## src/rtl/pwm_capture.sv

```systemverilog
// pwm_capture: measures high time and rise-to-rise period of io_in; optional sticky overflow under PWM_CAPTURE_OVF_EN.
// Latency: result (io_high/io_period/io_valid) visible the cycle after the rise that terminates a period.
// Backpressure: io_valid/io_ready handshake; a result completing while one is still held overwrites it.
module pwm_capture (
    input  logic       clock,
    input  logic       reset,
    input  logic       io_en,
    input  logic       io_in,
    output logic [7:0] io_high,
    output logic [8:0] io_period,
    output logic       io_valid,
    input  logic       io_ready,
    output logic       io_overflow
);

    typedef enum logic [1:0] {
        IDLE = 2'd0,
        HIGH = 2'd1,
        LOW  = 2'd2
    } state_t;

    state_t      state_q, state_d;
    logic        in_q;
    logic [7:0]  hcnt_q, hcnt_d;
    logic [7:0]  lcnt_q, lcnt_d;
    logic [7:0]  high_q, high_d;
    logic [8:0]  period_q, period_d;
    logic        valid_q, valid_d;
    logic        rise, fall;
    logic        done;
    logic        consume;

    function automatic logic [7:0] sat_inc(input logic [7:0] v);
        return (v == 8'hFF) ? v : v + 8'd1;
    endfunction

    assign rise    = io_in && !in_q;
    assign fall    = !io_in && in_q;
    assign consume = valid_q && io_ready;

    always_comb begin
        state_d = state_q;
        hcnt_d  = hcnt_q;
        lcnt_d  = lcnt_q;
        done    = 1'b0;
        if (!io_en) begin
            state_d = IDLE;
            hcnt_d  = 8'd0;
            lcnt_d  = 8'd0;
        end else begin
            case (state_q)
                IDLE: begin
                    if (rise) begin
                        hcnt_d  = 8'd1;
                        lcnt_d  = 8'd0;
                        state_d = HIGH;
                    end
                end
                HIGH: begin
                    if (io_in) begin
                        hcnt_d = sat_inc(hcnt_q);
                    end else if (fall) begin
                        lcnt_d  = 8'd1;
                        state_d = LOW;
                    end
                end
                LOW: begin
                    if (rise) begin
                        // Terminating rise doubles as the start of the next period.
                        done    = 1'b1;
                        hcnt_d  = 8'd1;
                        lcnt_d  = 8'd0;
                        state_d = HIGH;
                    end else if (!io_in) begin
                        lcnt_d = sat_inc(lcnt_q);
                    end
                end
                default: begin
                    state_d = IDLE;
                    hcnt_d  = 8'd0;
                    lcnt_d  = 8'd0;
                end
            endcase
        end
    end

    always_comb begin
        high_d   = high_q;
        period_d = period_q;
        valid_d  = valid_q;
        if (done) begin
            high_d   = hcnt_q;
            period_d = {1'b0, hcnt_q} + {1'b0, lcnt_q};
            valid_d  = 1'b1;
        end else if (consume) begin
            valid_d = 1'b0;
        end
    end

    always_ff @(posedge clock or negedge reset) begin
        if (!reset) begin
            state_q  <= IDLE;
            in_q     <= 1'b0;
            hcnt_q   <= 8'd0;
            lcnt_q   <= 8'd0;
            high_q   <= 8'd0;
            period_q <= 9'd0;
            valid_q  <= 1'b0;
        end else begin
            state_q  <= state_d;
            in_q     <= io_in;
            hcnt_q   <= hcnt_d;
            lcnt_q   <= lcnt_d;
            high_q   <= high_d;
            period_q <= period_d;
            valid_q  <= valid_d;
        end
    end

`ifdef PWM_CAPTURE_OVF_EN
    logic ovf_q;
    logic overwrite;
    logic sat_hit;

    assign overwrite = done && valid_q && !io_ready;
    assign sat_hit   = (hcnt_d == 8'hFF) || (lcnt_d == 8'hFF);

    always_ff @(posedge clock or negedge reset) begin
        if (!reset) begin
            ovf_q <= 1'b0;
        end else if (overwrite || sat_hit) begin
            ovf_q <= 1'b1;
        end
    end

    assign io_overflow = ovf_q;
`else
    assign io_overflow = 1'b0;
`endif

    assign io_high   = high_q;
    assign io_period = period_q;
    assign io_valid  = valid_q;

endmodule

```

## config.mk

```make
export PLATFORM = asap7
export DESIGN_NAME = pwm_capture
export DESIGN_NICKNAME = d
export VERILOG_FILES = /design/src/rtl/pwm_capture.sv
export SDC_FILE = /design/constraint.sdc
export NUM_CORES = 1
export LEC_CHECK = 0
export ABC_AREA = 1
export BUFFER_PORTS_ARGS = -buffer_cell BUFx2_ASAP7_75t_R
export CAP_MARGIN = 20
export CORE_UTILIZATION = 37
export CORNER = BC
export CTS_CLUSTER_SIZE = 28
export DETAILED_ROUTE_END_ITERATION = 8
export PLACE_DENSITY = 0.66
export SYNTH_ARGS = -nofsm -noshare
export SYNTH_HDL_FRONTEND = slang
export SYNTH_SLANG_ARGS = --single-unit
```

## constraint.sdc

```tcl
# times in ps, capacitances in fF
create_clock -name clock -period 170 [get_ports clock]
set_input_delay 8.5 -clock clock [delete_from_list [all_inputs] [get_ports clock]]
set_output_delay 8.5 -clock clock [all_outputs]
set_load 2 [all_outputs]
```

== Yosys cells after proc, flatten, opt, wreduce, memory -nomap -nowiden ==
Index checks and enable logic that the tools add are counted.
Storage, ports and cells
  register bits: 37
  input port bits: 5
  output and inout port bits: 19
  logic and storage cells: 56
Cells by class
  $add $sub $neg: 3
  equal/unequal tests: 12
  multiplexer cells: 23
  reduce and logical (&&, ||, !) cells: 11
Operators by type and width (count)
  $mux W8: 11
  $pmux W8 S3: 1
  $add A8 B1 Y8 const B: 2
  $eq A8 B8 Y1 const B: 2
  $pmux W8 S2: 1
  $ne A3 B3 Y1 const B: 5
  $add A8 B8 Y9: 1
  $mux W2: 4
  $ne A4 B4 Y1 const B: 2
  $reduce_and A3 Y1: 2
  $mux W1: 5
  $reduce_and A5 Y1: 1
  $pmux W2 S2: 1
  $logic_and A1 B1 Y1: 3
  $ne A3 B2 Y1 const B: 1
  $eq A2 B1 Y1 const B: 1
  $eq A2 B2 Y1 const B: 1
  $logic_not A1 Y1: 2
  $logic_not A2 Y1: 1
  $reduce_bool A2 Y1: 1
  $reduce_or A2 Y1: 1

== Logic depth before layout (Yosys ltp) ==
Gate-level depths: netlist of the first run.
  depth in word-level cells: 6
  depth in mapped cells: 10

== Worst setup path before layout of the first run ==
No wires, ideal clock.
  kind: register to register
  start point: register lcnt_q[0]
  end point: register period_q[6], in the netlist io_period[6]
  library setup time: 15.3 ps
  data arrival time: 180.1 ps
  path slack: -25.4 ps
  stages on the path, launching flop included: 9
  period minus slack after synthesis: 195.4 ps
  cell sequence: DFFASRHQNx1 -> NOR2x1 -> FAx1 -> INVx1 -> NAND2x1 -> NOR2x1 -> OAI21x1 -> XOR2x2 -> OAI21x1
Between the ends
  longest elaborated chain between the ends: 1
Ends and longest elaborated chain
  start, declared: line 25  | logic [7:0] lcnt_q, lcnt_d;
  start signal, assigned: line 113  | lcnt_q <= lcnt_d;
  $add A8 B8 Y9: line 93  | period_d = {1'b0, hcnt_q} + {1'b0, lcnt_q};
  end signal, assigned: line 115  | period_q <= period_d;
  end, declared: line 27  | logic [8:0] period_q, period_d;
No other way between the ends.
A chain may end at the register's enable or synchronous reset.

== Worst setup path in the final report of the first run ==
  start point: register hcnt_q[0]
  end point: register hcnt_q[5]
Between the ends
  longest elaborated chain between the ends: 5
  elaborated cells on any way between the ends: 8
  classes of those cells: 1 x add/sub; 2 x eq/ne; 4 x mux; 1 x reduce/logical
Ends and longest elaborated chain
  start, declared: line 24  | logic [7:0] hcnt_q, hcnt_d;
  start signal, assigned: line 112  | hcnt_q <= hcnt_d;
  $add A8 B1 Y8: line 34  | return (v == 8'hFF) ? v : v + 8'd1;
  $mux W8: line 34
  $mux W8: line 60  | if (io_in) begin
  $pmux W8 S2: line 51  | case (state_q)
  $mux W8: line 46  | if (!io_en) begin
Parallel ways exist; a longest one is shown, timed or not. The select of a mux whose other input is x is not followed.

==> impl_metrics.json, run 1 <==
{
  "drt-total-wl_um": 678,
  "rows": 37,
  "antenna_cells": 0,
  "layout_commonest_cell": "BUFx3",
  "dr.pass1.iters": 3,
  "rsz0062_at_grt": "true",
  "clkLatencyLatePin_ps": 39,
  "gp_congestion": 0.5353,
  "cts_tree": "done",
  "layout_common_cells": "BUFx3, INVx1, DFFASRHQNx1, TIEHIx1, BUFx2",
  "drive_gt1_share_pct": 44.36,
  "max_stage_delay_ps": 50,
  "power.total_mw": 1.040,
  "fillCellCount": 549,
  "drt_iter0_markers": 39,
  "die_y_um": 12.22,
  "clock_path_buffers": 2,
  "fin_tns_setup_ps": -149.8,
  "die_w_um": 12.22,
  "seq_area_frac_synth_pct": 36.26,
  "syn_inst": 293,
  "required_ps": 195,
  "synth.ff_latch_count": 37,
  "wire_per_inst_um": 1.381,
  "initial_core_util_pct": 38.14,
  "cpMostUsedCell": "OAI21x1",
  "slew_headroom_pct": 60.76,
  "syn_area_sq_um": 38.68,
  "crit_chain": "BUFx3 -> OR3x2 -> NOR2x1 -> AOI21x1 -> NOR2x2 -> BUFx6f -> OAI21x1 -> OAI21x1",
  "grt_max_degree": 38,
  "tightest_slew_ps": 125.6,
  "worstSetupPathType": "reg -> reg",
  "port_buffers": 22,
  "maxCapViolCount": 0,
  "hpwl_um": 514.7,
  "cts_made_buffers": 5,
  "syn_to_final_growth_pct": 32.53,
  "ios": 24,
  "violations": "hold timing, setup timing",
  "end_kind": "flop",
  "fin_crit_ps": 180.8,
  "grtUsageTotal_pct": 5.829,
  "antenna_left": 0,
  "hold-worst-slack_ps": -0.7722,
  "cp-start-kind": "flop",
  "crit_arrival_ps": 206,
  "clock_sinks": 37,
  "synth_area_per_cell_sq_um": 0.1320,
  "via_per_inst": 5.308,
  "grt_pass1_wl_um": 1128,
  "cts-htree-levels": 2,
  "finalHoldViolCount": 2,
  "root_buffer": "BUFx2",
  "grt-ovfl-total": 0,
  "core_area_sq_um": 101.4,
  "p_leak_nw": 31.16,
  "status": "finished with violations",
  "peakVddDrop_mv": 7.367,
  "min_period_over_period_pct": 106.4,
  "vias": 2606,
  "slowest_stage": "DFFASRHQNx1",
  "holdCritPathClass": "in -> async",
  "yosysWarnings": 1,
  "die_area_sq_um": 149.4,
  "critical_path.max_fanout": 4,
  "synth_cell_types": 33,
  "clock_skew_ps": 3.083,
  "grt_pass1_vias": 2544,
  "drc": 0,
  "p_per_area_nw_per_um2": 20280,
  "finish.net_count": 422,
  "setup_ws_ps": -10.81,
  "path_clk_slew_ps": 27,
  "finalSetupViolations": 22,
  "slew_viol_final": 0,
  "fmax_mhz": 5531
}
==> cell usage after synthesis <==
cell	instances	area, sq um
BUFx6f	1	0.1458
OR2x2	3	0.2624
BUFx3	7	0.6124
OAI21x1	20	2.333
DFFASRHQNx1	37	14.03
TIEHIx1	1	0.04374
BUFx12f	1	0.2624
FAx1	1	0.2041
XNOR2x1	1	0.1750
OR3x2	1	0.1021
XOR2x2	9	1.443
NAND3x1	2	0.3208
XNOR2x2	3	0.4811
AND2x2	12	1.050
INVx4	1	0.08748
INVx2	2	0.1166
AOI211x1	2	0.3499
TIELOx1	1	0.04374
NAND2x1	32	2.799
AO21x1	19	1.662
OR4x1	2	0.2041
BUFx4f	5	0.5832
NAND3x2	1	0.2916
BUFx2	4	0.2916
OA21x2	5	0.5103
OAI22x1	4	0.5832
AOI21x1	8	0.9331
NOR2x2	17	2.479
NAND2x2	5	0.7290
NOR2x1	34	2.974
MAJx2	1	0.1312
AND3x1	5	0.4374
INVx1	46	2.012
==> sequential cells by signal (all words and copies together) (netlist names) <==
name,flops
io_period,9
io_high,8
in_q,1
hcnt_q,8
lcnt_q,8
state_q,2
io_valid,1
==> power by group <==
group          internal (mW)  leakage, nW  switching (mW)
clock                 0.0768        0.462           0.113
combinational          0.244         26.7           0.238
sequential             0.326         4.00          0.0418
==> through the flow <==
stage | worst slack [ps] | instances | utilization (%) | cell area, sq um
2_1_floorplan | -25.36 | 329 | - | 40.33
3_3_place_gp | -14.80 | 458 | 46.28 | 46.93
3_5_place_dp | -18.61 | 458 | 46.28 | 46.93
4_1_cts | -17.70 | 487 | 49.53 | 50.23
5_1_grt | -18.66 | 491 | 50.55 | 51.26
6_report | -10.81 | 491 | 50.55 | 51.26
==> worst paths after layout <==
path | slack (ps) | startpoint | cells past startpoint | endpoint
max | -11 | hcnt_q[0] | 8 | hcnt_q[5]
min | -0.8 | reset | 2 | io_high[6]
max reg2reg | -11 | hcnt_q[0] | 8 | hcnt_q[5]
min reg2reg | 38 | io_valid | 1 | io_valid
max in group asynchronous | 145 | reset | 2 | hcnt_q[7]
min in group clock | 6 | io_ready | 5 | io_valid
==> kinds of logic (layout without fill, tap and decap cells) <==
family,count (synthesis),count (layout),share of synthesized area [%]
compound gates,58,58,16.47
xor+xnor,13,13,5.428
fa+ha+maj,2,2,0.8669
buf+inv,67,154,10.63
flops,37,37,36.26
other cells,2,38,0.2262
simple gates,114,115,30.12
==> worst max-delay path, delay by kind of cell (launching register included) <==
family                 cells  cell delay, ps
AOI/OAI and AO/OA          3              28
buffers and inverters      2              34
DFF                        1              50
and+or+nand+nor            3              54
==> repair_timing <==
item,CTS,global route
hold endpoints to repair,39,0
setup buffers,13,5
hold buffers,7,0
setup endpoints to repair,32,31
resized for setup,18,12
pin swaps,23,13
gates cloned,1,0
==> per-layer routing <==
| metal | wire, um | vias up | global-route usage (%) |
|---|---|---|---|
| M7 | 0 | - | 0 |
| M6 | 0 | 0 | 0 |
| M5 | 13 | 0 | 1.299 |
| M4 | 42 | 14 | 1.764 |
| M3 | 359 | 74 | 12.49 |
| M2 | 262 | 1424 | 12.68 |
| M1 | - | 1094 | - |
==> final cells by class <==
type                    count  area, sq um  share of cell area, %
clock buffers               7       0.6124                  1.195
clock inverters             1      0.07290                 0.1422
inverters                  49        2.318                  4.522
multi-input cells         188        21.42                  41.78
flip-flops and latches     37        14.03                  27.36
well taps                  74        2.158                  4.209
tie cells                  38        1.662                  3.242
repair buffers             97        8.996                  17.55
Power figures use the tool's default switching activity.
==> inputs of run 2 (changes only) <==
Settings changed: BUFFER_PORTS_ARGS -buffer_cell BUFx2_ASAP7_75t_R to -buffer_cell BUFx4_ASAP7_75t_R, CORE_UTILIZATION 37 to 52, PLACE_DENSITY 0.66 to not set, PLACE_DENSITY_LB_ADDON set to 0.3.
==> impl_metrics.json, run 2 (synthesis gave the netlist of run 1 again) <==
{
  "min_to": "io_valid",
  "grt_max_degree": 38,
  "antenna_cells": 0,
  "peakVddDrop_mv": 5.387,
  "max_stage_delay_ps": 52,
  "antenna_left": 0,
  "grt_util_m4_pct": 2.177,
  "slowest_stage": "DFFASRHQNx1",
  "largest_reg_flops": 9,
  "hold_depth": 5,
  "die_w_um": 10.62,
  "min_period_over_period_pct": 107.7,
  "finish.net_count": 425,
  "finalSetupViolations": 22,
  "grt-ovfl-total": 0,
  "p_sw_uw": 392.0,
  "p_leak_nw": 32.05,
  "status": "finished with violations",
  "die_area_sq_um": 112.9,
  "hpwl_um": 487.3,
  "gp_congestion": 0.5388,
  "cts-htree-levels": 2,
  "layout_common_cells": "BUFx3, INVx1, DFFASRHQNx1, TIEHIx1, NOR2x1",
  "layout_commonest_cell": "BUFx3",
  "seqPwrFrac_pct": 34.3,
  "end_kind": "flop",
  "clkLatencyLatePin_ps": 39,
  "fin_crit_ps": 183.1,
  "wire_per_inst_um": 1.359,
  "critical_path.max_fanout": 6,
  "r2r_setup_slack_ps": -13,
  "swShare_pct": 36.47,
  "cts_made_buffers": 5,
  "setup_ws_ps": -13.11,
  "clock_path_buffers": 2,
  "fin_area_sq_um": 51.72,
  "crit_chain": "BUFx3 -> NOR2x2 -> NAND3x2 -> NOR2x1 -> OAI21x1 -> NAND2x1 -> AND2x2 -> NOR2x2",
  "min_from": "io_ready",
  "drt_iter0_markers": 52,
  "grt_use_m2_pct": 16.26,
  "holdCritPathClass": "in -> reg",
  "clock_power_share_pct": 17.7,
  "maxCapViolCount": 0,
  "slew_headroom_pct": 61.30,
  "crit_arrival_ps": 210,
  "worst_r2r_startpoint": "lcnt_q[1]",
  "fin_cells": 482,
  "clock_sinks": 37,
  "tightest_slew_ps": 123.8,
  "grtUsageTotal_pct": 7.591,
  "rows": 31,
  "finalHoldViolCount": 0,
  "grt_pass1_vias": 2551,
  "vias": 2665,
  "clock_skew_ps": 3.657,
  "violations": "setup timing",
  "worstSetupPathType": "reg -> reg",
  "dpl_cell_area_sq_um": 47.87,
  "core_area_sq_um": 71.86,
  "drt-total-wl_um": 655,
  "grt_util_m3_pct": 16.38,
  "dr.pass1.iters": 3,
  "cp-start-kind": "flop",
  "fmax_mhz": 5461,
  "drive_gt1_share_pct": 44.29,
  "drc": 0,
  "crit_start": "lcnt_q[1]",
  "busiest_layer": "M3",
  "path_clk_slew_ps": 26,
  "ios": 24,
  "p_per_area_nw_per_um2": 20790,
  "cts_tree": "done",
  "p_int_uw": 682.9,
  "r2r.worst_path.cells": 8,
  "initial_core_util_pct": 53.82,
  "required_ps": 197,
  "die_y_um": 10.62,
  "via_per_inst": 5.529,
  "rsz0062_at_grt": "true",
  "dp.cells": 452,
  "port_buffers": 22,
  "root_buffer": "BUFx2",
  "cpMostUsedCell": "NOR2x2",
  "syn_to_final_growth_pct": 33.70,
  "grt_pass1_wl_um": 1096,
  "slew_viol_final": 0,
  "combPwrFrac_pct": 48.1,
  "r2r_end": "lcnt_q[0]"
}
==> run 2: cell count changes in the layout (fill, tap and decap cells not counted), sizes merged <==
cell / delta
BUF: +3
==> run 2: layer usage <==
| metal | part of all wire (%) | routed length [um] | vias up |
|---|---|---|---|
| M1 | - | - | 1098 |
| M2 | 36 | 239 | 1459 |
| M3 | 54 | 352 | 93 |
| M4 | 7.2 | 47 | 15 |
| M5 | 2.3 | 15 | 0 |
| M6 | 0 | 0 | 0 |
| M7 | 0 | 0 | - |
==> run 2: area by class of cell <==
type,instances,area (sq um)
Timing Repair Buffer,100,9.885
Fill cell,353,20.15
Tap cell,62,1.808
Clock inverter,1,0.07290
Inverter,49,2.347
Multi-Input combinational cell,188,21.30
Clock buffer,7,0.6124
Sequential cell,37,14.03
Tie cell,38,1.662
==> run 2: worst max-delay path by stage <==
stage,to,slack (ps),depth (start not counted)
global route,lcnt_q[5],-19,8
detailed placement,io_period[6],-16,8
floorplan,io_period[6],-25,8
finish,lcnt_q[0],-13,8
CTS,io_period[8],-12,8
global placement,io_period[6],-14,8
==> run 2: worst max-delay path, delay by kind of cell, from the launching register on <==
family	cells	cell delay [ps]
AND/OR/NAND/NOR	6	81
flip-flops	1	52
AO/OA/AOI/OAI	1	16
buffers and inverters	1	19
==> run 2: power by group through the flow <==
| stage | Sequential, mW | Combinational (mW) | Clock, mW |
|---|---|---|---|
| after floorplan | 0.369 | 0.322 | 0 |
| after global placement | 0.382 | 0.456 | 0 |
| after detailed placement | 0.384 | 0.459 | 0 |
| after CTS | 0.368 | 0.512 | 0.192 |
| after global routing | 0.373 | 0.539 | 0.203 |
| final | 0.368 | 0.517 | 0.190 |
==> run 2: repair_timing <==
| action | in CTS | in global routing |
|---|---|---|
| setup buffers | 11 | 2 |
| hold buffers | 8 | 0 |
| endpoints found under the hold margin | 39 | 0 |
| gates cloned | 2 | 0 |
| resized for setup | 24 | 9 |
| setup endpoints to repair | 32 | 33 |
| pin swaps | 26 | 14 |
==> run 2: stage by stage <==
stage | setup WS, ps | hold slack (ps) | total power, mW | util (%) | TNS [ps]
after floorplan | -25.36 | -8.404 | 0.6912 | - | -99.47
after global placement | -13.67 | 18.28 | 0.8379 | 66.61 | -137.6
after detailed placement | -16.04 | 18.38 | 0.8431 | 66.61 | -179.9
after CTS | -12.47 | 10.70 | 1.072 | 71.23 | -162.9
after global routing | -18.53 | 9.629 | 1.114 | 71.96 | -317.2
final | -13.11 | 10.99 | 1.075 | 71.96 | -188.4
==> inputs of run 3 (changes only) <==
Settings changed: PLACE_DENSITY set to 0.74, PLACE_DENSITY_LB_ADDON 0.3 to not set, RECOVER_POWER set to 50.
==> impl_metrics.json, run 3 (synthesis gave the netlist of run 1 again) <==
{
  "core_area_sq_um": 71.86,
  "via_per_inst": 5.581,
  "rows": 31,
  "fmax_mhz": 5506,
  "p_per_area_nw_per_um2": 20730,
  "fillCellCount": 354,
  "antenna_left": 0,
  "antenna_cells": 0,
  "finalSetupViolations": 19,
  "setup_ws_ps": -11.62,
  "grt-ovfl-total": 0,
  "cp-start-kind": "flop",
  "required_ps": 197,
  "grt_pass1_wl_um": 1147,
  "ios": 24,
  "tightest_slew_ps": 125.8,
  "die_w_um": 10.62,
  "wl_m4_um": 47,
  "p_leak_nw": 32.96,
  "dr_wl_m3_um": 359,
  "crit_arrival_ps": 209,
  "clock_skew_ps": 3.772,
  "finish.net_count": 432,
  "cts_tree": "done",
  "port_buffers": 22,
  "drc": 0,
  "grt_pass1_vias": 2595,
  "holdCritPathClass": "in -> async",
  "path_clk_slew_ps": 26,
  "die_area_sq_um": 112.9,
  "end_kind": "flop",
  "status": "finished with violations",
  "min_period_over_period_pct": 106.8,
  "maxCapViolCount": 0,
  "cts-htree-levels": 2,
  "drt-total-wl_um": 667,
  "dp.cells": 453,
  "syn_to_final_growth_pct": 35.58,
  "p_int_uw": 689.6,
  "clock_path_buffers": 2,
  "seqPwrFrac_pct": 34.0,
  "critical_path.max_fanout": 6,
  "fin_cells": 489,
  "violations": "setup timing",
  "rsz0062_at_grt": "true",
  "peakVddDrop_mv": 5.530,
  "top_layer": "M5",
  "drive_gt1_share_pct": 45.20,
  "fin_crit_ps": 181.6,
  "cts_made_buffers": 5,
  "combPwrFrac_pct": 48.5,
  "fin_tns_setup_ps": -158.9,
  "grtUsageTotal_pct": 7.880,
  "swShare_pct": 36.55,
  "dr.pass1.iters": 4,
  "slew_headroom_pct": 60.68,
  "clock_sinks": 37,
  "gp_congestion": 0.5477,
  "clock_power_share_pct": 17.6,
  "r2r.worst_path.cells": 8,
  "largest_reg_flops": 9,
  "worstSetupPathType": "reg -> reg",
  "grt_max_degree": 38,
  "layout_commonest_cell": "BUFx3",
  "finalHoldViolCount": 0,
  "clkLatencyLatePin_ps": 39,
  "die_y_um": 10.62,
  "wirelength_m2_um": 245,
  "root_buffer": "BUFx2",
  "slew_viol_final": 0,
  "initial_core_util_pct": 53.82,
  "wire_per_inst_um": 1.364,
  "drt_iter0_markers": 39,
  "p_sw_uw": 397.3,
  "hpwl_um": 498.1,
  "layout_common_cells": "BUFx3, INVx1, DFFASRHQNx1, TIEHIx1, NOR2x1",
  "vias": 2729
}
run 3: cell count changes in the layout (fill, tap and decap cells not counted):
cell / previous run / this run
BUFx3: 53 / 59
BUFx6f: 15 / 17
BUFx4f: 2 / 1
INVx1: 40 / 41
INVx2: 6 / 5
INVx3: 2 / 3
INVx4: 2 / 1
NOR2x1: 31 / 30
NOR2x2: 20 / 21
run 3: repair_timing:
action,4_1_cts,5_1_grt
setup buffers,12,6
hold buffers,7,1
hold endpoints to repair,39,1
cloned,2,0
setup endpoints to repair,33,31
pin swaps,31,13
resized for setup,27,3
run 3: cell type report:
| cell class | count | area, sq um | share of cell area [%] |
|---|---|---|---|
| Clock inverter | 1 | 0.07290 | 0.1390 |
| Tap cell | 62 | 1.808 | 3.447 |
| Sequential cell | 37 | 14.03 | 26.74 |
| Timing Repair Buffer | 107 | 10.59 | 20.18 |
| Tie cell | 38 | 1.662 | 3.169 |
| Multi-Input combinational cell | 188 | 21.36 | 40.73 |
| Clock buffer | 7 | 0.6124 | 1.168 |
| Inverter | 49 | 2.318 | 4.420 |
run 3: worst max-delay path, cell delays in order (launching register included):
cell and delay [ps]:
DFFASRHQNx1 49, BUFx3 18, NOR2x2 11, NAND3x2 16
NOR2x1 10, OAI21x1 17, NAND2x1 17, AND2x2 23
NOR2x2 7
run 3: through the flow:
step                      cell area (sq um)  worst slack (ps)  hold slack (ps)  total power [mW]  utilization (%)
final                                 52.44            -11.62            12.20             1.087            72.98
after global routing                  52.44            -18.11            10.39             1.127            72.98
after CTS                             51.70            -15.24           0.2106             1.077            71.94
after detailed placement              47.95            -17.60            18.40            0.8460            66.73
after global placement                47.95            -13.76            18.48            0.8382            66.73
after floorplan                       40.33            -25.36           -8.404            0.6912                -
run 3: per-layer routing:
metal | track usage, % | up-vias
M7 | 0 | -
M6 | 0 | 0
M5 | 1.774 | 0
M4 | 2.032 | 15
M3 | 17.47 | 105
M2 | 16.71 | 1496
M1 | - | 1113
run 3: power by group through the flow:
| stage | registers (mW) | logic, mW | clock network, mW |
|---|---|---|---|
| finish | 0.369 | 0.527 | 0.191 |
| global placement | 0.382 | 0.456 | 0 |
| CTS | 0.370 | 0.516 | 0.192 |
| global route | 0.373 | 0.551 | 0.202 |
| floorplan | 0.369 | 0.322 | 0 |
| detailed placement | 0.385 | 0.461 | 0 |
run 3: final timing paths:
kind                                      to          from  slack, ps
worst max-delay path               lcnt_q[3]     lcnt_q[1]        -12
worst min-delay path              state_q[1]         reset         12
worst max register to register     lcnt_q[3]     lcnt_q[1]        -12
worst min register to register  io_period[1]  io_period[1]         48
max in group asynchronous       io_period[5]         reset        125
min in group clock                      in_q         io_in         12
